[config.mk]
export PLATFORM = ihp-sg13g2
export DESIGN_NAME = uart_tx_mmio
export DESIGN_NICKNAME = d
export VERILOG_FILES = /design/src/rtl/uart_tx_mmio_pkg.sv /design/src/rtl/uart_tx_fifo.sv /design/src/rtl/uart_tx_mmio.sv
export SDC_FILE = /design/constraint.sdc
export NUM_CORES = 1
export LEC_CHECK = 0
export BUFFER_PORTS_ARGS = -buffer_cell sg13g2_buf_2
export CORE_UTILIZATION = 57
export DETAILED_ROUTE_END_ITERATION = 8
export GPL_TIMING_DRIVEN = 0
export PLACE_DENSITY = 0.91
export SLEW_MARGIN = 20
export SYNTH_ARGS = -nofsm -noshare
export SYNTH_HDL_FRONTEND = slang
export SYNTH_SLANG_ARGS = --single-unit
[constraint.sdc]
create_clock -name clk -period 2.1 [get_ports clk]
set_input_delay 0.315 -clock clk [delete_from_list [all_inputs] [get_ports clk]]
set_output_delay 0.315 -clock clk [all_outputs]
set_load 0.03 [all_outputs]
[src/rtl/uart_tx_mmio_pkg.sv]
// Shared definitions for the memory-mapped UART transmitter.
//  - register word offsets (address[3:2])
//  - STATUS bit positions and a helper that packs the STATUS word
//  - transmit FSM state encodings
package uart_tx_mmio_pkg;

  // Register word offsets
  localparam logic [1:0] UART_TXDATA  = 2'd0;
  localparam logic [1:0] UART_STATUS  = 2'd1;
  localparam logic [1:0] UART_BAUDDIV = 2'd2;
  localparam logic [1:0] UART_RSVD    = 2'd3;

  // STATUS bit positions
  localparam int STAT_BUSY  = 0;
  localparam int STAT_FULL  = 1;
  localparam int STAT_EMPTY = 2;
  localparam int STAT_OVF   = 3;

  // Transmit FSM states
  localparam logic [1:0] S_IDLE  = 2'd0;
  localparam logic [1:0] S_START = 2'd1;
  localparam logic [1:0] S_DATA  = 2'd2;
  localparam logic [1:0] S_STOP  = 2'd3;

  function automatic logic [31:0] status_word(input logic ovf, input logic empty,
                                              input logic full, input logic busy);
    logic [31:0] w;
    w             = '0;
    w[STAT_OVF]   = ovf;
    w[STAT_EMPTY] = empty;
    w[STAT_FULL]  = full;
    w[STAT_BUSY]  = busy;
    return w;
  endfunction

endpackage

[src/rtl/uart_tx_fifo.sv]
// Synchronous byte FIFO feeding the UART transmitter.
//  clk, rst_i      clock, async active-high reset
//  push_i, wdata_i write request and byte
//  pop_i           read request; head is rdata_o (valid while !empty_o)
//  full_o, empty_o occupancy flags
//  drop_o          push refused because the FIFO was full and nothing left this edge
// Pointers carry one extra wrap bit so full and empty are distinguishable
// without a separate count.
module uart_tx_fifo #(
  parameter int DEPTH = 8
) (
  input  logic       clk,
  input  logic       rst_i,
  input  logic       push_i,
  input  logic [7:0] wdata_i,
  input  logic       pop_i,
  output logic [7:0] rdata_o,
  output logic       full_o,
  output logic       empty_o,
  output logic       drop_o
);
  localparam int AW = $clog2(DEPTH);

  logic [AW:0] wr_ptr_q, rd_ptr_q;
  logic [7:0]  mem_q [DEPTH];
  logic        do_push, do_pop;

  assign empty_o = (wr_ptr_q == rd_ptr_q);
  assign full_o  = (wr_ptr_q[AW] != rd_ptr_q[AW]) &&
                   (wr_ptr_q[AW-1:0] == rd_ptr_q[AW-1:0]);
  assign do_pop  = pop_i & ~empty_o;
  // A pop on the same edge frees a slot, so a push into a full FIFO still lands.
  assign do_push = push_i & (~full_o | do_pop);
  assign drop_o  = push_i & ~do_push;
  assign rdata_o = mem_q[rd_ptr_q[AW-1:0]];

  always_ff @(posedge clk or posedge rst_i) begin
    if (rst_i) begin
      wr_ptr_q <= '0;
      rd_ptr_q <= '0;
    end else begin
      if (do_push) wr_ptr_q <= wr_ptr_q + {{AW{1'b0}}, 1'b1};
      if (do_pop)  rd_ptr_q <= rd_ptr_q + {{AW{1'b0}}, 1'b1};
    end
  end

  always_ff @(posedge clk) begin
    if (do_push) mem_q[wr_ptr_q[AW-1:0]] <= wdata_i;
  end

endmodule

[src/rtl/uart_tx_mmio.sv]
// Memory-mapped 8N1 UART transmitter sitting beside dram on the CPU data bus.
//  clk, reset   clock, async active-high reset
//  address      CPU data address; window is BASE_ADDR..BASE_ADDR+0xF
//  dram_read    CPU read strobe
//  dram_write   CPU write strobe
//  write_data   CPU store data
//  read_data    register read data (combinational), 0 unless hit & dram_read
//  hit          address falls inside this block's window
//  tx           registered serial output, idle high
//  tx_busy      frame in progress or bytes still queued
// Registers: 0x0 TXDATA (W push), 0x4 STATUS {ovf,empty,full,busy} (W bit3 clears ovf),
//            0x8 BAUDDIV [15:0], 0xC reserved.
module uart_tx_mmio
  import uart_tx_mmio_pkg::*;
#(
  parameter logic [31:0] BASE_ADDR  = 32'h1000_0000,
  parameter int          FIFO_DEPTH = 8,
  parameter logic [15:0] DIV_RESET  = 16'd867
) (
  input  logic        clk,
  input  logic        reset,
  input  logic [31:0] address,
  input  logic        dram_read,
  input  logic        dram_write,
  input  logic [31:0] write_data,
  output logic [31:0] read_data,
  output logic        hit,
  output logic        tx,
  output logic        tx_busy
);

  logic [1:0]  off;
  logic        wr_en, push, pop;
  logic [7:0]  fifo_head;
  logic        full, empty, drop;
  logic [31:0] rd_mux;

  logic [1:0]  state_q, state_d;
  logic [15:0] cnt_q, cnt_d;
  logic [2:0]  bit_q, bit_d;
  logic [7:0]  shift_q, shift_d;
  logic        tx_q, tx_d;
  logic [15:0] div_q;
  logic        ovf_q;
  logic        bit_end;

  logic unused_bits;
  assign unused_bits = ^{address[1:0], write_data[31:16]};

  // ---------------- decode ----------------
  assign hit   = (address[31:4] == BASE_ADDR[31:4]);
  assign off   = address[3:2];
  assign wr_en = hit & dram_write;
  assign push  = wr_en & (off == UART_TXDATA);

  uart_tx_fifo #(.DEPTH(FIFO_DEPTH)) u_fifo (
    .clk     (clk),
    .rst_i   (reset),
    .push_i  (push),
    .wdata_i (write_data[7:0]),
    .pop_i   (pop),
    .rdata_o (fifo_head),
    .full_o  (full),
    .empty_o (empty),
    .drop_o  (drop)
  );

  assign tx_busy = (state_q != S_IDLE) | ~empty;
  assign tx      = tx_q;

  // ---------------- registers ----------------
  always_ff @(posedge clk or posedge reset) begin
    if (reset) begin
      div_q <= DIV_RESET;
      ovf_q <= 1'b0;
    end else begin
      if (wr_en && off == UART_BAUDDIV) div_q <= write_data[15:0];
      // drop and clear come from different offsets, never the same edge
      if (drop)                                           ovf_q <= 1'b1;
      else if (wr_en && off == UART_STATUS && write_data[3]) ovf_q <= 1'b0;
    end
  end

  always_comb begin
    rd_mux = '0;
    case (off)
      UART_STATUS:  rd_mux = status_word(ovf_q, empty, full, tx_busy);
      UART_BAUDDIV: rd_mux = {16'b0, div_q};
      default:      rd_mux = '0;
    endcase
    read_data = (hit & dram_read) ? rd_mux : '0;
  end

  // ---------------- transmit FSM ----------------
  // Every bit period reloads the counter from div_q, so a BAUDDIV write only
  // affects the period that starts after it.
  assign bit_end = (cnt_q == 16'd0);

  always_comb begin
    state_d = state_q;
    cnt_d   = cnt_q;
    bit_d   = bit_q;
    shift_d = shift_q;
    tx_d    = tx_q;
    pop     = 1'b0;
    case (state_q)
      S_IDLE: begin
        tx_d = 1'b1;
        if (!empty) begin
          pop     = 1'b1;
          shift_d = fifo_head;
          cnt_d   = div_q;
          tx_d    = 1'b0;
          state_d = S_START;
        end
      end
      S_START: begin
        if (bit_end) begin
          cnt_d   = div_q;
          bit_d   = 3'd0;
          tx_d    = shift_q[0];
          state_d = S_DATA;
        end else begin
          cnt_d = cnt_q - 16'd1;
        end
      end
      S_DATA: begin
        if (bit_end) begin
          cnt_d = div_q;
          if (bit_q == 3'd7) begin
            tx_d    = 1'b1;
            state_d = S_STOP;
          end else begin
            bit_d   = bit_q + 3'd1;
            shift_d = {1'b0, shift_q[7:1]};
            tx_d    = shift_q[1];
          end
        end else begin
          cnt_d = cnt_q - 16'd1;
        end
      end
      S_STOP: begin
        if (bit_end) begin
          if (!empty) begin
            // back-to-back: next start bit follows the stop bit directly
            pop     = 1'b1;
            shift_d = fifo_head;
            cnt_d   = div_q;
            tx_d    = 1'b0;
            state_d = S_START;
          end else begin
            tx_d    = 1'b1;
            state_d = S_IDLE;
          end
        end else begin
          cnt_d = cnt_q - 16'd1;
        end
      end
      default: begin
        tx_d    = 1'b1;
        state_d = S_IDLE;
      end
    endcase
  end

  always_ff @(posedge clk or posedge reset) begin
    if (reset) begin
      state_q <= S_IDLE;
      cnt_q   <= '0;
      bit_q   <= '0;
      shift_q <= '0;
      tx_q    <= 1'b1;
    end else begin
      state_q <= state_d;
      cnt_q   <= cnt_d;
      bit_q   <= bit_d;
      shift_q <= shift_d;
      tx_q    <= tx_d;
    end
  end

endmodule

[ihp-sg13g2_excerpts/config.mk]
# From ihp-sg13g2/config.mk (excerpt)
# A value set with ?= is a default, which the design's own settings replace.
export DONT_USE_CELLS += \
sg13g2_lgcp_1 \
sg13g2_sighold \
sg13g2_slgcp_1 \
sg13g2_dfrbp_2
export CORE_MARGIN ?= 17.5
export PLACE_DENSITY ?= 0.65
export MIN_ROUTING_LAYER    ?= Metal2
export MAX_ROUTING_LAYER    ?= Metal5
[ihp-sg13g2_excerpts/tech.lef]
# From ihp-sg13g2/lef/sg13g2_tech.lef (excerpt)
LAYER Metal1
  TYPE ROUTING ;
  DIRECTION HORIZONTAL ;
  PITCH 0.42 ;
  WIDTH 0.16 ;
END Metal1
LAYER Metal2
  TYPE ROUTING ;
  DIRECTION VERTICAL ;
  PITCH 0.48 ;
  WIDTH 0.20 ;
END Metal2
LAYER Metal3
  TYPE ROUTING ;
  DIRECTION HORIZONTAL ;
  PITCH 0.42 ;
  WIDTH 0.20 ;
END Metal3
LAYER Metal4
  TYPE ROUTING ;
  DIRECTION VERTICAL ;
  PITCH 0.48 ;
  WIDTH 0.20 ;
END Metal4
LAYER Metal5
  TYPE ROUTING ;
  DIRECTION HORIZONTAL ;
  PITCH 0.42 ;
  WIDTH 0.20 ;
END Metal5
# From ihp-sg13g2/lef/sg13g2_stdcell.lef (excerpt)
SITE CoreSite
  CLASS CORE ;
  SIZE 0.48 BY 3.78 ;
END CoreSite
[ihp-sg13g2_excerpts/setRC.tcl]
# From ihp-sg13g2/setRC.tcl (excerpt)
# Resistance in kohm and capacitance in pF, per um of wire. Final timing uses extracted values instead.
set_layer_rc -layer Metal2 -resistance 2.53519E-03 -capacitance 1.69121E-04
set_layer_rc -layer Metal3 -resistance 1.54329E-03 -capacitance 1.82832E-04
set_layer_rc -layer Metal4 -resistance 6.31424E-04 -capacitance 1.66454E-04
set_layer_rc -layer Metal5 -resistance 6.84051E-04 -capacitance 8.57431E-05
set_wire_rc -signal -resistance 2.07259E-03 -capacitance 1.73072E-04
set_wire_rc -clock -resistance 2.48603E-03 -capacitance 1.44812E-04
[ihp-sg13g2_excerpts/cells.lib]
/* Parts of the Liberty data used for synthesis and timing (excerpt, values as in the source).
   Cells: for some kinds of gate, the type with the most total area after synthesis (run 1). It also
   covers part of the worst setup path after synthesis (run 1). Some of that path's arcs have their
   delay table, in full. Further tables are examples, with their first few index points only. Other
   cells, attributes and tables are omitted. */
/* ihp-sg13g2/lib/sg13g2_stdcell_typ_1p20V_25C.lib */
library (sg13g2_stdcell_typ_1p20V_25C) {
  delay_model : table_lookup;
  capacitive_load_unit (1,pf);
  leakage_power_unit : "1pW";
  time_unit : "1ns";
  voltage_unit : "1V";
  nom_temperature : 25;
  nom_voltage : 1.2;
  operating_conditions (sg13g2_stdcell_typ_1p20V_25C) {
    process : 1;
    temperature : 25;
    voltage : 1.2;
  }
  lu_table_template (TIMING_DELAY_7x7ds1) {
    variable_1 : input_net_transition;
    variable_2 : total_output_net_capacitance;
  }
  power_lut_template (passive_POWER_7x1ds1) {
    variable_1 : input_transition_time;
  }
  cell (sg13g2_and2_1) {
    area : 9.072;
    pin (X) {
      direction : "output";
      function : "(A*B)";
      max_capacitance : 0.3;
      timing () {
        related_pin : "B";
        timing_sense : positive_unate;
        timing_type : combinational;
        cell_rise (TIMING_DELAY_7x7ds1) {
          index_1 ("0.0186, 0.0966, 0.174, 0.3294, 0.6408, 1.263, 2.5074");
          index_2 ("0.001, 0.0234, 0.039, 0.0648, 0.108, 0.18, 0.3");
          values ( \
            "0.0708644, 0.139707, 0.183297, 0.254913, 0.374553, 0.573992, 0.906072", \
            "0.101782, 0.171414, 0.21506, 0.286705, 0.406499, 0.60576, 0.938076", \
            "0.12286, 0.19369, 0.237393, 0.309169, 0.428788, 0.628273, 0.960245", \
            "0.153264, 0.226618, 0.270243, 0.341977, 0.461873, 0.661303, 0.993491", \
            "0.194895, 0.275986, 0.319144, 0.390797, 0.510158, 0.709518, 1.04161", \
            "0.249501, 0.343695, 0.388548, 0.460117, 0.57928, 0.778562, 1.11102", \
            "0.321032, 0.436225, 0.485923, 0.559083, 0.679413, 0.879465, 1.2122" \
          );
        }
      }
    }
    pin (A) {
      direction : "input";
      capacitance : 0.00254256;
    }
    pin (B) {
      direction : "input";
      capacitance : 0.00253612;
    }
  }
  cell (sg13g2_dfrbpq_1) {
    area : 48.9888;
    cell_leakage_power : 510.516;
    pin (Q) {
      direction : "output";
      function : "IQ";
      max_capacitance : 0.3;
    }
    pin (CLK) {
      direction : "input";
      capacitance : 0.00276968;
      internal_power () {
        rise_power (passive_POWER_7x1ds1) {
          index_1 ("0.0186, 0.0966");
          values ( \
            "0.0110468, 0.0106605" \
          );
        }
      }
    }
    pin (D) {
      direction : "input";
      capacitance : 0.00141962;
    }
    pin (RESET_B) {
      direction : "input";
      capacitance : 0.00508666;
    }
    ff (IQ,IQN) {
      clear : "RESET_B'";
      clocked_on : "CLK";
      next_state : "D";
    }
  }
  cell (sg13g2_mux2_1) {
    area : 18.144;
    cell_leakage_power : 246.339;
    pin (X) {
      direction : "output";
      function : "(!S*A0)+(S*A1)";
      max_capacitance : 0.3;
    }
    pin (A0) {
      direction : "input";
      capacitance : 0.00278055;
    }
    pin (A1) {
      direction : "input";
      capacitance : 0.00288461;
    }
    pin (S) {
      direction : "input";
      capacitance : 0.00505031;
    }
  }
  cell (sg13g2_nand4_1) {
    area : 10.8864;
    pin (Y) {
      direction : "output";
      function : "!(A*B*C*D)";
      max_capacitance : 0.3;
      timing () {
        related_pin : "D";
        timing_sense : negative_unate;
        timing_type : combinational;
        cell_fall (TIMING_DELAY_7x7ds1) {
          index_1 ("0.0186, 0.0966, 0.174, 0.3294, 0.6408, 1.263, 2.5074");
          index_2 ("0.001, 0.0234, 0.039, 0.0648, 0.108, 0.18, 0.3");
          values ( \
            "0.0829563, 0.26089, 0.383439, 0.585524, 0.924268, 1.4886, 2.429", \
            "0.108794, 0.289985, 0.412895, 0.615797, 0.954387, 1.51909, 2.45905", \
            "0.1265, 0.313436, 0.436884, 0.639755, 0.978807, 1.54337, 2.48389", \
            "0.15249, 0.354015, 0.480567, 0.684932, 1.02435, 1.58912, 2.53059", \
            "0.187634, 0.422377, 0.557601, 0.77073, 1.11463, 1.68012, 2.62139", \
            "0.228723, 0.531543, 0.685669, 0.918641, 1.28188, 1.86062, 2.80524", \
            "0.284925, 0.693449, 0.885356, 1.15815, 1.56272, 2.18255, 3.1595" \
          );
        }
      }
    }
    pin (A) {
      direction : "input";
      capacitance : 0.00287103;
    }
    pin (B) {
      direction : "input";
      capacitance : 0.00301034;
    }
    pin (C) {
      direction : "input";
      capacitance : 0.00302907;
    }
    pin (D) {
      direction : "input";
      capacitance : 0.00299934;
    }
  }
  cell (sg13g2_nor3_1) {
    area : 9.072;
    pin (Y) {
      direction : "output";
      function : "!(A+B+C)";
      max_capacitance : 0.3;
      timing () {
        related_pin : "B";
        timing_sense : negative_unate;
        timing_type : combinational;
        cell_rise (TIMING_DELAY_7x7ds1) {
          index_1 ("0.0186, 0.0966, 0.174, 0.3294, 0.6408, 1.263, 2.5074");
          index_2 ("0.001, 0.0234, 0.039, 0.0648, 0.108, 0.18, 0.3");
          values ( \
            "0.0713288, 0.270165, 0.406929, 0.632144, 1.00944, 1.63824, 2.68612", \
            "0.0964829, 0.298894, 0.436026, 0.66196, 1.03993, 1.66866, 2.71678", \
            "0.112423, 0.325133, 0.462346, 0.688677, 1.06671, 1.69619, 2.74478", \
            "0.133441, 0.375226, 0.51581, 0.743072, 1.12124, 1.75103, 2.80035", \
            "0.161297, 0.45986, 0.614888, 0.851935, 1.23404, 1.86441, 2.91316", \
            "0.203621, 0.587076, 0.772111, 1.03961, 1.44614, 2.08793, 3.13766", \
            "0.268895, 0.768212, 1.00489, 1.33168, 1.80298, 2.50073, 3.58586" \
          );
        }
      }
    }
    pin (A) {
      direction : "input";
      capacitance : 0.00301098;
    }
    pin (B) {
      direction : "input";
      capacitance : 0.00302226;
    }
    pin (C) {
      direction : "input";
      capacitance : 0.00289876;
    }
  }
  cell (sg13g2_o21ai_1) {
    area : 9.072;
    cell_leakage_power : 126.64;
    pin (Y) {
      direction : "output";
      function : "!((A1+A2)*B1)";
      max_capacitance : 0.3;
    }
    pin (A1) {
      direction : "input";
      capacitance : 0.00337155;
    }
    pin (A2) {
      direction : "input";
      capacitance : 0.0033406;
    }
    pin (B1) {
      direction : "input";
      capacitance : 0.00320963;
    }
  }
}
# [Word level (Yosys, flattened, before mapping)]
# Memory sizes are Yosys's and may differ from the RTL's.
# Index checks and enable logic that the tools add are counted.
[totals] reg_bits=55 ramBits=64 input_bits=68 elab_cells=92 memories=1
[op_classes] addsub=4 n_eq_ne=16 n_mux=35 bitwise_logic=11 reduce_logical=16
[memory_table] memory="u_fifo.mem_q" words=8 word_bits=8 rd=1 rd_clocked_by_memory_dff=0 write_ports=1 line="uart_tx_fifo.sv:25" text="logic [7:0] mem_q [DEPTH];"
[op_table] operator="two-way mux 16 bit" n=3
[op_table] operator="case mux 16 bit (3 select lines)" n=1
[op_table] operator="two-way mux 32 bit" n=1
[op_table] operator="two-way mux 8 bit" n=4
[op_table] operator="case mux 16 bit (2 select lines)" n=1
[op_table] operator="== test 28 x 25 -> 1 bit, second input constant" n=1
[op_table] operator="case mux 8 bit (3 select lines)" n=1
[op_table] operator="logical NOT 16 bit" n=1
[op_table] operator="subtractor 16 x 1 -> 16 bit, second input constant" n=1
[op_table] operator="two-way mux 1 bit" n=12
[op_table] operator="!= test 2 bit, second input constant" n=6
[op_table] operator="two-way mux 2 bit" n=5
[op_table] operator="two-way mux 3 bit" n=3
[op_table] operator="adder 4 x 1 -> 4 bit, second input constant" n=2
[op_table] operator="case mux 2 bit (4 select lines)" n=1
[op_table] operator="AND reduction 4 bit" n=2
[op_table] operator="AND 1 bit" n=6
[op_table] operator="== test 2 bit, second input constant" n=3
[op_table] operator="case mux 3 bit (2 select lines)" n=1
[op_table] operator="nonzero test 2 bit" n=3
[op_table] operator="AND reduction 5 bit" n=1
[op_table] operator="== test 2 x 1 -> 1 bit, second input constant" n=2
[op_table] operator="== test 4 bit" n=1
[op_table] operator="logical AND 1 bit" n=4
[op_table] operator="12 further kinds" n=16

# [Depth between registers and ports, before layout]
# Gate-level depths: netlist (run 1).
[depth] word_depth=10 mapped_depth=10 mapped_depth_nobuf=7

# [Cells and area by module]
# From an unflattened synthesis (run 1), not the netlist that was laid out.
[unflattened] hier_cells=606 hier_area_um2=11876.2
[modules_own_cells] mod="uart_tx_fifo" instances=1 cells_each=226 area_each_um2=6170.8 seq_area_each_um2=3527.2
[modules_own_cells] mod="uart_tx_mmio" instances=1 cells_each=380 area_each_um2=5705.5 seq_area_each_um2=2302.5

# [Worst setup path after synthesis (run 1)]
# OpenSTA, ideal clock, no wires.
[synth_timing] kind="input -> output" startpoint="input port address[5]" endpoint="output port read_data[12]" t_arrival_ns=1.697 t_required_ns=1.785 path_slack_ns=0.088 stages=7 path_buffers=1 path_cell_list="nor4_1 > nand4_1 > nor3_1 > and2_1 > buf_1 > nand2_1 > nor2_1"
[synth_via] elab_chain_len=3
[synth_lines] item="from (decl)" line="uart_tx_mmio.sv:22" text="input logic [31:0] address,"
[synth_lines] item="== test 28 x 25 -> 1 bit" line="uart_tx_mmio.sv:51" text="assign hit = (address[31:4] == BASE_ADDR[31:4]);"
[synth_lines] item="via hit" line="uart_tx_mmio.sv:27" text="output logic hit,"
[synth_lines] item="AND 1 bit" line="uart_tx_mmio.sv:91" text="read_data = (hit & dram_read) ? rd_mux : '0;"
[synth_lines] item="two-way mux 32 bit" line="uart_tx_mmio.sv:91"
[synth_lines] item="to (decl)" line="uart_tx_mmio.sv:26" text="output logic [31:0] read_data,"
# The timed path passes the listed nets, and every way through them passes these cells.

# [Final worst setup path (run 1)]
[layout_timing] startpoint="register u_fifo.rd_ptr_q[2]" endpoint="output port read_data[2]"
[layout_via] elab_chain_len=3
[layout_lines] item="from (decl)" line="uart_tx_fifo.sv:24" text="logic [AW:0] wr_ptr_q, rd_ptr_q;"
[layout_lines] item="from (signal assigned)" line="uart_tx_fifo.sv:43" text="if (do_pop) rd_ptr_q <= rd_ptr_q + {{AW{1'b0}}, 1'b1};"
[layout_lines] item="== test 4 bit" line="uart_tx_fifo.sv:28" text="assign empty_o = (wr_ptr_q == rd_ptr_q);"
[layout_lines] item="case mux 16 bit (2 select lines)" line="uart_tx_mmio.sv:86" text="case (off)"
[layout_lines] item="two-way mux 32 bit" line="uart_tx_mmio.sv:91"
# No other way between the ends.

# [Use of the excerpt's cells after synthesis (run 1)]
[synth_cells_by_type] cell_type="dfrbpq_1" n=119 total_area_um2=5829.7
[synth_cells_by_type] cell_type="mux2_1" n=80 total_area_um2=1451.5
[synth_cells_by_type] cell_type="o21ai_1" n=34 total_area_um2=308.4
[synth_cells_by_type] cell_type="and2_1" n=14 total_area_um2=127.0
[synth_cells_by_type] cell_type="nand4_1" n=5 total_area_um2=54.4
[synth_cells_by_type] cell_type="nor3_1" n=6 total_area_um2=54.4
[synth_cells_by_type] cell_type="types not in the excerpt (32)" n=309 total_area_um2=3403.3
[synth_cells_by_type] cell_type="all cells" n=567 total_area_um2=11228.8

# [Slew, load and delay along the worst setup path after synthesis (run 1)]
# OpenSTA, ideal clock, no wires.
[synth_launch] kind="input -> output" port_arrival_ns=0.3150
[synth_path_arcs] cell_type="nor4_1" pins="A to Y" edge_in_out="fall to rise" input_slew_ns=0.0000 fanout=1 output_load_pF=0.0031 cell_delay_ns=0.1351
[synth_path_arcs] cell_type="nand4_1" pins="D to Y" edge_in_out="rise to fall" input_slew_ns=0.1148 fanout=2 output_load_pF=0.0088 cell_delay_ns=0.1762
[synth_path_arcs] cell_type="nor3_1" pins="B to Y" edge_in_out="fall to rise" input_slew_ns=0.1352 fanout=3 output_load_pF=0.0352 cell_delay_ns=0.4152
[synth_path_arcs] cell_type="and2_1" pins="B to X" edge_in_out="rise to rise" input_slew_ns=0.4659 fanout=1 output_load_pF=0.0023 cell_delay_ns=0.1759
[synth_path_arcs] cell_type="buf_1" pins="A to X" edge_in_out="rise to rise" input_slew_ns=0.0360 fanout=6 output_load_pF=0.0149 cell_delay_ns=0.0979
[synth_path_arcs] cell_type="nand2_1" pins="B to Y" edge_in_out="rise to fall" input_slew_ns=0.0702 fanout=6 output_load_pF=0.0171 cell_delay_ns=0.1240
[synth_path_arcs] cell_type="nor2_1" pins="B to Y" edge_in_out="fall to rise" input_slew_ns=0.1331 fanout=1 output_load_pF=0.0300 cell_delay_ns=0.2573
[synth_path_end] t_arrival_ns=1.6966 t_required_ns=1.7850 path_slack_ns=0.0884

==> flow_summary_export.csv, run 1 <==
group,metric,value,unit
floorplan,core_area,19000,um^2
sta,hold_viol,0,
clock_network,hold_buffers,0,
detailed_routing,vias,5402,
power_and_ir_drop,switching_share,16.2,%
floorplan,die_w,175,um
cells_and_area,diodes,0,
worst_setup_path,crit_chain,"buf_2 > buf_8 > xnor2_1 > buf_2 > buf_1 > buf_1 > buf_1 > buf_1 > and4_2 > a22oi_1 > nor2b_1 > buf_2",
floorplan,die-area,30800,um^2
power_and_ir_drop,pwr-share-seq,47.6,%
floorplan,num_io_pins,103,
global_route,grt_util_all_layers,10.8,%
clock_network,cts_tree,"done",
synthesis,ys_seq_elements,119,
cells_and_area,layout_common_cells,"119 x dfrbpq_1, 84 x buf_1, 80 x mux2_1",
sta,setup_ws,45.7,ps
clock_network,htree_levels,5,
sta,worstMarginPinSlew,389,ps
clock_network,clockRootBuffer,"buf_8",
sta,max_freq,487,MHz
power_and_ir_drop,internal_power,0.00532,W
cells_and_area,final_nets,874,
global_route,grt_start_max_net_pins,17,
floorplan,tap_cells,0,
sta,timing.slew.headroom,84.5,%
floorplan,start_util,59.1,%
synthesis,mappedNetlistArea,11200,um^2
floorplan,fp-row-count,36,
job,cap_violations,0,
detailed_routing,drt_iter0_drc,544,
synthesis,synthCells,567,
synthesis,ys_top_cells_by_area,"dfrbpq_1 52%, mux2_1 13%, mux4_1 5.4%",
sta,fin_crit_sh,97.8,%
cells_and_area,multi_input_area,4740,um^2
detailed_routing,wl_metal4,2590,um
worst_setup_path,crit_arrival,1740,ps
clock_network,clk_pin_slew,20,ps
synthesis,synth.yosys.seq_area_share,51.9,%
sta,setup_viol,0,
clock_network,clock-sinks,119,
synthesis,syn_area_per_cell,19.8,um^2
worst_setup_path,crit_slowest_cell,"and4_2",
outcome,violations,"fanout limit",
clock_network,clock_path_buffers,3,
global_route,grt_pass1_vias,5229,
clock_network,cts_made_buffers,49,
detailed_routing,routed_wl,26200,um
cells_and_area,synthToLayoutAreaGrowth,27.5,%
worst_setup_path,path_class,"flop to primary output",
synthesis,synth_top_area_share,51.9,%
clock_network,insertion_delay,370,ps
detailed_routing,drt_first_pass_iters,5,
worst_setup_path,slowest_delay,220,ps
cells_and_area,drive_above_1_share,18.9,%
worst_setup_path,path_common_cell,"buf_1",
global_route,grt_pass1_wl,38000,um
sta,clock_skew,10.9,ps
placed_design,port_buffers,59,
worst_setup_path,cp_max_fo,8,
cells_and_area,final_common_cell,"dfrbpq_1",
global_route,gr-total-overflow,0,
cells_and_area,fillers,709,
detailed_routing,ant_nets,0,
detailed_routing,routed.top_layer,"Metal5",
placed_design,dp_hpwl,17400,um
placed_design,routabilityCongestion,0.478,
floorplan,fp.dieH,175,um
power_and_ir_drop,p_sw,0.00103,W
outcome,status,"finished, violations left",
worst_setup_path,cp.required,1780,ps
power_and_ir_drop,powerDensity,444,nW/um^2
sta,hold_ws,84.2,ps
power_and_ir_drop,clockPowerShare,50.5,%
detailed_routing,drc,0,
synthesis,ys_warn_count,1,
sta,fin_crit,2050,ps
global_route,antenna_found_initial,0,
worst_setup_path,cp-end-kind,"primary output",
sta,slew_violations,0,
power_and_ir_drop,p_comb_share,1.9,%
power_and_ir_drop,leakage,419,nW
power_and_ir_drop,vdd_drop_max,6350,uV
detailed_routing,wl_per_cell,32.3,um
synthesis,synth.distinct_cells,38,
worst_setup_path,worstSetupStartpointType,"flop",
detailed_routing,drt-metal2-wl,13900,um
synthesis,yosysTopAreaCell,"dfrbpq_1",
sta,drv_fanout,1,
cells_and_area,regArea,5830,um^2
detailed_routing,wl_metal3,9740,um
detailed_routing,via_per_inst,6.64,
worst_hold_path,hold_class,"primary input to flop",
placed_design,pre_cts_ws,-189,ps
-- power groups by stage --
stage	clock network, W	registers [W]	logic, W
after floorplan	0	0.00305	0.0000603
after global placement	0	0.00305	0.0000945
after detailed placement	0	0.00305	0.000107
after CTS	0.00319	0.00302	0.000109
after global routing	0.00334	0.00302	0.000129
final	0.00321	0.00302	0.000119
-- critical path, delay by kind of cell (launching register included) --
family | cells | cell delay (ps)
flops | 1 | 170
compound gates | 1 | 80
xor+xnor | 1 | 120
simple gates | 2 | 300
buf+inv | 8 | 710
-- metrics by stage --
stage	util (%)	std cells	total power, W	instance area (um^2)	setup TNS, ps
after global routing	75.3	813	0.00649	14300	-3.30
after floorplan	-	645	0.00311	11800	0
final	75.3	813	0.00636	14300	0
after detailed placement	66.2	740	0.00315	12600	-1370
after global placement	64.9	704	0.00314	12300	0
after CTS	74.7	802	0.00633	14200	-1.28
-- per-layer routing --
metal | up-vias | GRT usage [%]
Metal1 | 2512 | -
Metal2 | 2527 | 29.7
Metal3 | 357 | 14.8
Metal4 | 6 | 0.647
Metal5 | - | 0
-- registers in the layout, summed over array words and instances, names as in the netlist --
name and cells:
tx 1, div_q 16, u_fifo.mem_q 64, cnt_q 16, u_fifo.rd_ptr_q 4, u_fifo.wr_ptr_q 4
ovf_q 1, bit_q 3, shift_q 8, state_q 2
-- worst paths after layout --
path                       slack [ps]                            to                            from  cells after the start
max in group asynchronous        1250         div_q[15]$_DFFE_PP0P_                           reset                      5
setup / recovery                   50                  read_data[2]  u_fifo.rd_ptr_q[2]$_DFFE_PP0P_                     12
hold / removal                     80          div_q[8]$_DFFE_PP1P_                   write_data[8]                      2
hold reg to reg                   290            cnt_q[1]$_DFF_PP0_            div_q[1]$_DFFE_PP1P_                      1
setup reg to reg                  100  u_fifo.mem_q[7][1]$_DFFE_PP_  u_fifo.rd_ptr_q[1]$_DFFE_PP0P_                     12
min in group asynchronous         450        shift_q[5]$_DFFE_PP0P_                           reset                      4
-- synth_stat cells (all sizes together) --
cell / n
nand3: 18
nor4: 13
a221oi: 1
nor3: 10
a22oi: 14
nand2b: 6
dfrbpq: 119
o21ai: 34
or4: 3
xnor2: 12
nand4: 5
a21o: 6
nor2: 36
tiehi: 1
nor2b: 14
mux2: 80
buf: 61
xor2: 2
nand2: 30
and2: 14
or3: 2
and3: 2
or2: 5
inv: 19
a21oi: 34
nand3b: 6
tielo: 1
mux4: 16
and4: 3
-- final cells by class --
cell class	count	share of cell area [%]
Inverter	19	0.735
Buffer	61	3.88
Timing Repair Buffer	110	6.64
Tie cell	80	4.06
Clock buffer	49	10.5
Clock inverter	9	0.342
Multi-Input combinational cell	366	33.1
Sequential cell	119	40.7
-- kinds of logic after synthesis --
logic type      after synthesis  synth area share (%)
buf+inv                      80                  5.87
xor+xnor                     14                  1.81
other cells                   2                 0.129
mux                          96                  18.4
flops                       119                  51.9
compound gates               89                  7.70
simple gates                167                  14.2
-- timing repair --
| action | CTS | global route |
|---|---|---|
| pin swaps | 2 | 6 |
| endpoints found under the setup margin | 10 | 27 |
| gates resized for setup | 6 | 8 |
| setup buffers | 4 | 11 |
Power figures use the tool's default switching activity.
==> run 2: changes to the inputs <==
Settings changed: CAP_MARGIN set to 20, CORE_UTILIZATION 57 to 52, PLACE_DENSITY 0.91 to 0.88.
Clock period 2.1 ns to 1.8 ns, I/O delays scaled along.
==> flow_summary_export.csv, run 2 (same netlist as run 1, synthesis figures left out) <==
group,metric,value,unit
power_and_ir_drop,vdd_drop_max,10400,uV
placed_design,dp.cells,739,
detailed_routing,routed_wl,25500,um
sta,hold_viol,0,
floorplan,fp.dieH,182,um
sta,timing.slew.headroom,83.1,%
cells_and_area,layout_common_cells,"115 x dfrbpq_1, 101 x buf_1, 80 x mux2_1",
sta,setup_viol,1,
floorplan,start_util,53.4,%
sta,clock_skew,15.6,ps
detailed_routing,wl_per_cell,30.6,um
clock_network,insertion_delay,370,ps
detailed_routing,drt-metal2-wl,13700,um
global_route,grt_util_all_layers,10.2,%
worst_hold_path,hold_class,"primary input to flop",
clock_network,cts_tree,"done",
sta,drv_fanout,1,
placed_design,routabilityCongestion,0.502,
cells_and_area,largest_reg_flops,64,
detailed_routing,wl_metal4,1900,um
placed_design,dp_hpwl,17700,um
global_route,gr-total-overflow,0,
clock_network,hold_buffers,0,
cells_and_area,layout.cells.non_filler,833,
global_route,grt_start_max_net_pins,17,
power_and_ir_drop,power,0.00738,W
floorplan,tap_cells,0,
sta,setup_ws,-3.58,ps
worst_setup_path,worstSetupStartpointType,"flop",
outcome,violations,"fanout limit, setup timing",
sta,slew_violations,0,
sta,fin_crit_sh,100,%
detailed_routing,ant_nets,0,
floorplan,die_w,182,um
outcome,status,"finished, violations left",
sta,hold_ws,42.3,ps
floorplan,die-area,33100,um^2
floorplan,num_io_pins,103,
worst_setup_path,cp-end-kind,"flop",
clock_network,htree_levels,5,
detailed_routing,drt_first_pass_iters,5,
clock_network,clockRootBuffer,"buf_8",
worst_setup_path,cp_max_fo,8,
clock_network,clock_path_buffers,3,
sta,rsz0062_at_grt,"yes",
cells_and_area,synthToLayoutAreaGrowth,29.7,%
worst_setup_path,cp.required,2040,ps
placed_design,pre_cts_ws,-553,ps
sta,max_freq,554,MHz
cells_and_area,drive_above_1_share,20.0,%
floorplan,core_area,21000,um^2
sta,fin_crit,1800,ps
global_route,grt_pass1_wl,38300,um
detailed_routing,drc,0,
clock_network,clock-sinks,119,
cells_and_area,final_common_cell,"dfrbpq_1",
job,cap_violations,0,
worst_setup_path,path_class,"flop to flop",
cells_and_area,final_util,69.3,%
detailed_routing,drt_iter0_drc,532,
clock_network,clk_pin_slew,20,ps
placed_design,port_buffers,59,
floorplan,fp-row-count,38,
global_route,antenna_found_initial,0,
cells_and_area,diodes,0,
cells_and_area,fillers,876,
worst_setup_path,crit_arrival,2050,ps
power_and_ir_drop,leakage,526,nW
detailed_routing,wl_metal3,9840,um
power_and_ir_drop,powerDensity,507,nW/um^2
sta,worstMarginPinSlew,425,ps
clock_network,cts_made_buffers,49,
global_route,grt_pass1_vias,5213,
detailed_routing,via_per_inst,6.40,
cells_and_area,final_nets,894,
detailed_routing,vias,5328,
-- run 2: critical path: stages (launching register included) --
cell      delay, ps
dfrbpq_2        190
buf_8            70
xnor2_1         100
buf_2           110
and4_1          190
nand2_1          90
o21ai_1         170
buf_4           150
buf_4           110
or3_1           100
buf_4           110
buf_8           100
mux2_1          180
-- run 2: layout make-up --
cell class	count	area (um^2)	area share, %
plain buffers	58	561	3.85
clock buffers	49	1500	10.3
clock inverters	9	49.0	0.336
inverters	19	105	0.722
multi-input cells	366	4780	32.8
flip-flops and latches	119	5840	40.1
tie cells	80	581	3.99
repair buffers	133	1150	7.91
-- run 2: final timing paths --
path	endpoint	cells after the start	start	slack, ps
setup / recovery	u_fifo.mem_q[7][4]$_DFFE_PP_	12	u_fifo.rd_ptr_q[2]$_DFFE_PP0P_	-4
hold / removal	div_q[9]$_DFFE_PP1P_	2	write_data[9]	40
setup reg to reg	u_fifo.mem_q[7][4]$_DFFE_PP_	12	u_fifo.rd_ptr_q[2]$_DFFE_PP0P_	-4
hold reg to reg	u_fifo.wr_ptr_q[2]$_DFFE_PP0P_	1	u_fifo.wr_ptr_q[2]$_DFFE_PP0P_	300
max in group asynchronous	cnt_q[9]$_DFF_PP0_	5	reset	850
min in group asynchronous	div_q[4]$_DFFE_PP0P_	3	reset	300
-- run 2: report_power, final --
| part | internal (W) | total (W) | switching (W) |
|---|---|---|---|
| logic | 0.0000395 | 0.000137 | 0.0000971 |
| registers | 0.00353 | 0.00353 | 0.000000000472 |
| clock network | 0.00264 | 0.00371 | 0.00107 |
| total | 0.00621 | 0.00738 | 0.00117 |
-- run 2: layer usage --
layer	vias to the layer above	global-route usage (%)	part of all wire (%)
Metal3	273	14.0	39
Metal4	8	0.584	7.5
Metal2	2500	27.9	54
Metal5	-	0	0.24
Metal1	2547	-	-
-- run 2: timing repair --
| action | in CTS | in global routing |
|---|---|---|
| hold endpoints to repair | 0 | 0 |
| endpoints found under the setup margin | 98 | 72 |
| pin swaps | 11 | 16 |
| gates resized for setup | 22 | 16 |
| setup buffers | 19 | 22 |
-- run 2: per-stage QoR --
step	area [um^2]	TNS [ps]
after floorplan	11800	0
after global placement	12300	-1640
after detailed placement	12600	-13900
after CTS	14400	-4.56
after global routing	14600	-411
final	14600	-3.58
==> run 3: changes to the inputs <==
Settings changed: ABC_AREA set to 1.
==> flow_summary_export.csv, run 3 <==
group,metric,value,unit
detailed_routing,routed_wl,39100,um
detailed_routing,via_per_inst,7.01,
cells_and_area,drive_above_1_share,29.2,%
clock_network,clock-sinks,119,
sta,rsz0062_at_grt,"yes",
worst_setup_path,cpLargestDelayFamily,"simple AND/OR/NAND/NOR gates",
sta,setup_viol,123,
job,cap_violations,0,
synthesis,synth_top_area_share,51.6,%
synthesis,synth.distinct_cells,31,
detailed_routing,drt_iter0_drc,1066,
synthesis,ys_top_cells_by_area,"dfrbpq_1 52%, nand2_1 9.8%, o21ai_1 8.8%",
detailed_routing,wl_metal3,12500,um
placed_design,dp_hpwl,18600,um
sta,fin_crit,2560,ps
synthesis,synthMostInstantiatedCell,"nand2_1",
clock_network,cts_tree,"done",
worst_setup_path,path_class,"flop to flop",
cells_and_area,final_common_cell,"dfrbpq_1",
sta,hold_viol,0,
worst_setup_path,cp_max_fo,8,
sta,worstMarginPinSlew,428,ps
floorplan,fp.dieH,182,um
power_and_ir_drop,leakage,464,nW
synthesis,synth_common_cells,"152 x nand2_1, 119 x dfrbpq_1, 110 x o21ai_1",
cells_and_area,fillers,721,
global_route,gr-total-overflow,0,
worst_hold_path,hold_class,"primary input to flop",
cells_and_area,layout_common_cells,"115 x dfrbpq_1, 110 x o21ai_1, 98 x buf_1",
sta,setup_ws,-757,ps
synthesis,synth.yosys.seq_area_share,51.6,%
synthesis,synthSimpleGateAreaFrac,23.7,%
synthesis,synth_comb_area_leader,"simple AND/OR/NAND/NOR gates",
clock_network,cts_made_buffers,49,
clock_network,clock_path_buffers,3,
sta,timing.slew.headroom,82.9,%
floorplan,die-area,33300,um^2
cells_and_area,largest_reg_flops,64,
clock_network,hold_buffers,0,
cells_and_area,synthToLayoutAreaGrowth,46.2,%
floorplan,fp-row-count,38,
detailed_routing,drc,0,
placed_design,port_buffers,68,
clock_network,insertion_delay,370,ps
sta,fin_crit_sh,142,%
floorplan,start_util,53.5,%
worst_setup_path,r2r_slack,-760,ps
clock_network,htree_levels,5,
global_route,grt_pass1_wl,49400,um
floorplan,num_io_pins,103,
synthesis,muxShareOfSynthArea,1.29,%
synthesis,syn_area_per_cell,15.2,um^2
floorplan,core_area,21100,um^2
floorplan,die_w,182,um
global_route,grt_start_max_net_pins,17,
sta,hold_ws,55.6,ps
power_and_ir_drop,vdd_drop_max,9480,uV
power_and_ir_drop,powerDensity,457,nW/um^2
detailed_routing,wl_per_cell,36.4,um
cells_and_area,diodes,0,
worst_setup_path,path_common_cell,"nand3_1",
sta,max_freq,391,MHz
detailed_routing,drt_first_pass_iters,5,
placed_design,pre_cts_ws,-1060,ps
global_route,grt_util_all_layers,13.2,%
cells_and_area,final_nets,1133,
synthesis,ys_warn_count,1,
detailed_routing,drt-metal2-wl,18100,um
clock_network,clk_pin_slew,30,ps
global_route,grt_pass1_vias,6576,
worst_setup_path,worstSetupStartpointType,"flop",
clock_network,clockRootBuffer,"buf_8",
sta,drv_fanout,1,
floorplan,tap_cells,0,
synthesis,synth_compound_area_share,13.5,%
synthesis,mappedNetlistArea,11300,um^2
worst_setup_path,crit_chain,"nor2_2 > nand3_1 > nor3_2 > nand3_1 > nor3_2 > nand3_1 > nor3_2 > buf_1 > nand3_1 > buf_4 > nand2_2 > nand2_2 > nand2_2 > nand3_1 > nor2b_1 > buf_4 > buf_8 > buf_8 > nand3_1 > nand2_2",
detailed_routing,wl_metal4,8250,um
synthesis,synthCells,744,
synthesis,dominantRegCellSynth,"dfrbpq_1",
global_route,antenna_found_initial,0,
placed_design,routabilityCongestion,0.457,
worst_setup_path,cp.required,2050,ps
sta,slew_violations,0,
worst_setup_path,slowest_delay,180,ps
outcome,status,"finished, violations left",
worst_setup_path,path_buf_inv,5,
synthesis,yosysTopAreaCell,"dfrbpq_1",
worst_setup_path,crit_slowest_cell,"dfrbpq_2",
synthesis,ys_seq_elements,119,
detailed_routing,vias,7511,
outcome,violations,"fanout limit, setup timing",
synthesis,synth_xor_area_share,1.93,%
sta,clock_skew,10.5,ps
detailed_routing,ant_nets,0,
worst_setup_path,crit_arrival,2800,ps
worst_setup_path,cp-end-kind,"flop",
==> run 3: per-stage QoR <==
stage | cells | power, W | TNS (ps) | area, um^2 | utilization (%)
2_1_floorplan | 822 | 0.00364 | -13730 | 12000 | -
3_3_place_gp | 890 | 0.00370 | -55110 | 12600 | 59.6
3_5_place_dp | 929 | 0.00371 | -77010 | 12900 | 61.0
4_1_cts | 1056 | 0.00738 | -39900 | 15600 | 74.1
5_1_grt | 1072 | 0.00766 | -77120 | 16500 | 78.3
6_report | 1072 | 0.00754 | -65080 | 16500 | 78.3
==> run 3: final timing paths <==
check / depth (start not counted) / endpoint / startpoint
min in group asynchronous: 3 / cnt_q[7]$_DFF_PP0_ / reset
setup / recovery: 20 / u_fifo.mem_q[6][2]$_DFFE_PP_ / cnt_q[0]$_DFF_PP0_
hold reg to reg: 2 / u_fifo.mem_q[4][7]$_DFFE_PP_ / u_fifo.mem_q[4][7]$_DFFE_PP_
max in group asynchronous: 6 / u_fifo.wr_ptr_q[3]$_DFFE_PP0P_ / reset
hold / removal: 2 / div_q[8]$_DFFE_PP1P_ / write_data[8]
setup reg to reg: 20 / u_fifo.mem_q[6][2]$_DFFE_PP_ / cnt_q[0]$_DFF_PP0_
==> run 3: what timing repair did <==
action,4_1_cts,5_1_grt
gates resized for setup,119,126
setup endpoints to repair,118,128
setup buffers,78,31
pin swaps,21,33
==> run 3: cell type report <==
cell class	instances	area (um^2)	share of cell area, %
tie	80	581	3.52
inverter	68	410	2.48
sequential	119	5840	35.3
multi-input combinational	503	4920	29.8
timing repair buffer	193	2600	15.7
clock inverter	9	49.0	0.297
clock buffer	49	1500	9.11
buffer	51	617	3.74
==> run 3: power by group <==
group          internal [W]    switching, W
clock               0.00265         0.00119
combinational     0.0000431        0.000109
sequential          0.00355  0.000000000163
==> run 3: logic make-up (layout without fill, tap and decap cells) <==
| family | after synthesis | after routing |
|---|---|---|
| and+or+nand+nor | 323 | 323 |
| AOI/OAI and AO/OA | 157 | 157 |
| buffers and inverters | 120 | 370 |
| DFF | 119 | 119 |
| xor gates and xnor gates | 15 | 15 |
| muxes | 8 | 8 |
| other | 2 | 80 |
==> run 3: per-layer routing <==
metal | part of all wire, % | global-route usage (%)
Metal4 | 21 | 3.05
Metal2 | 46 | 36.2
Metal5 | 0.50 | 0
Metal3 | 32 | 16.2
==> run 3: worst register-to-register path, delay by kind of cell, from the launching register on <==
kind | cells | stage delay [ps]
buf+inv | 5 | 520
flops | 1 | 180
simple gates | 15 | 1730
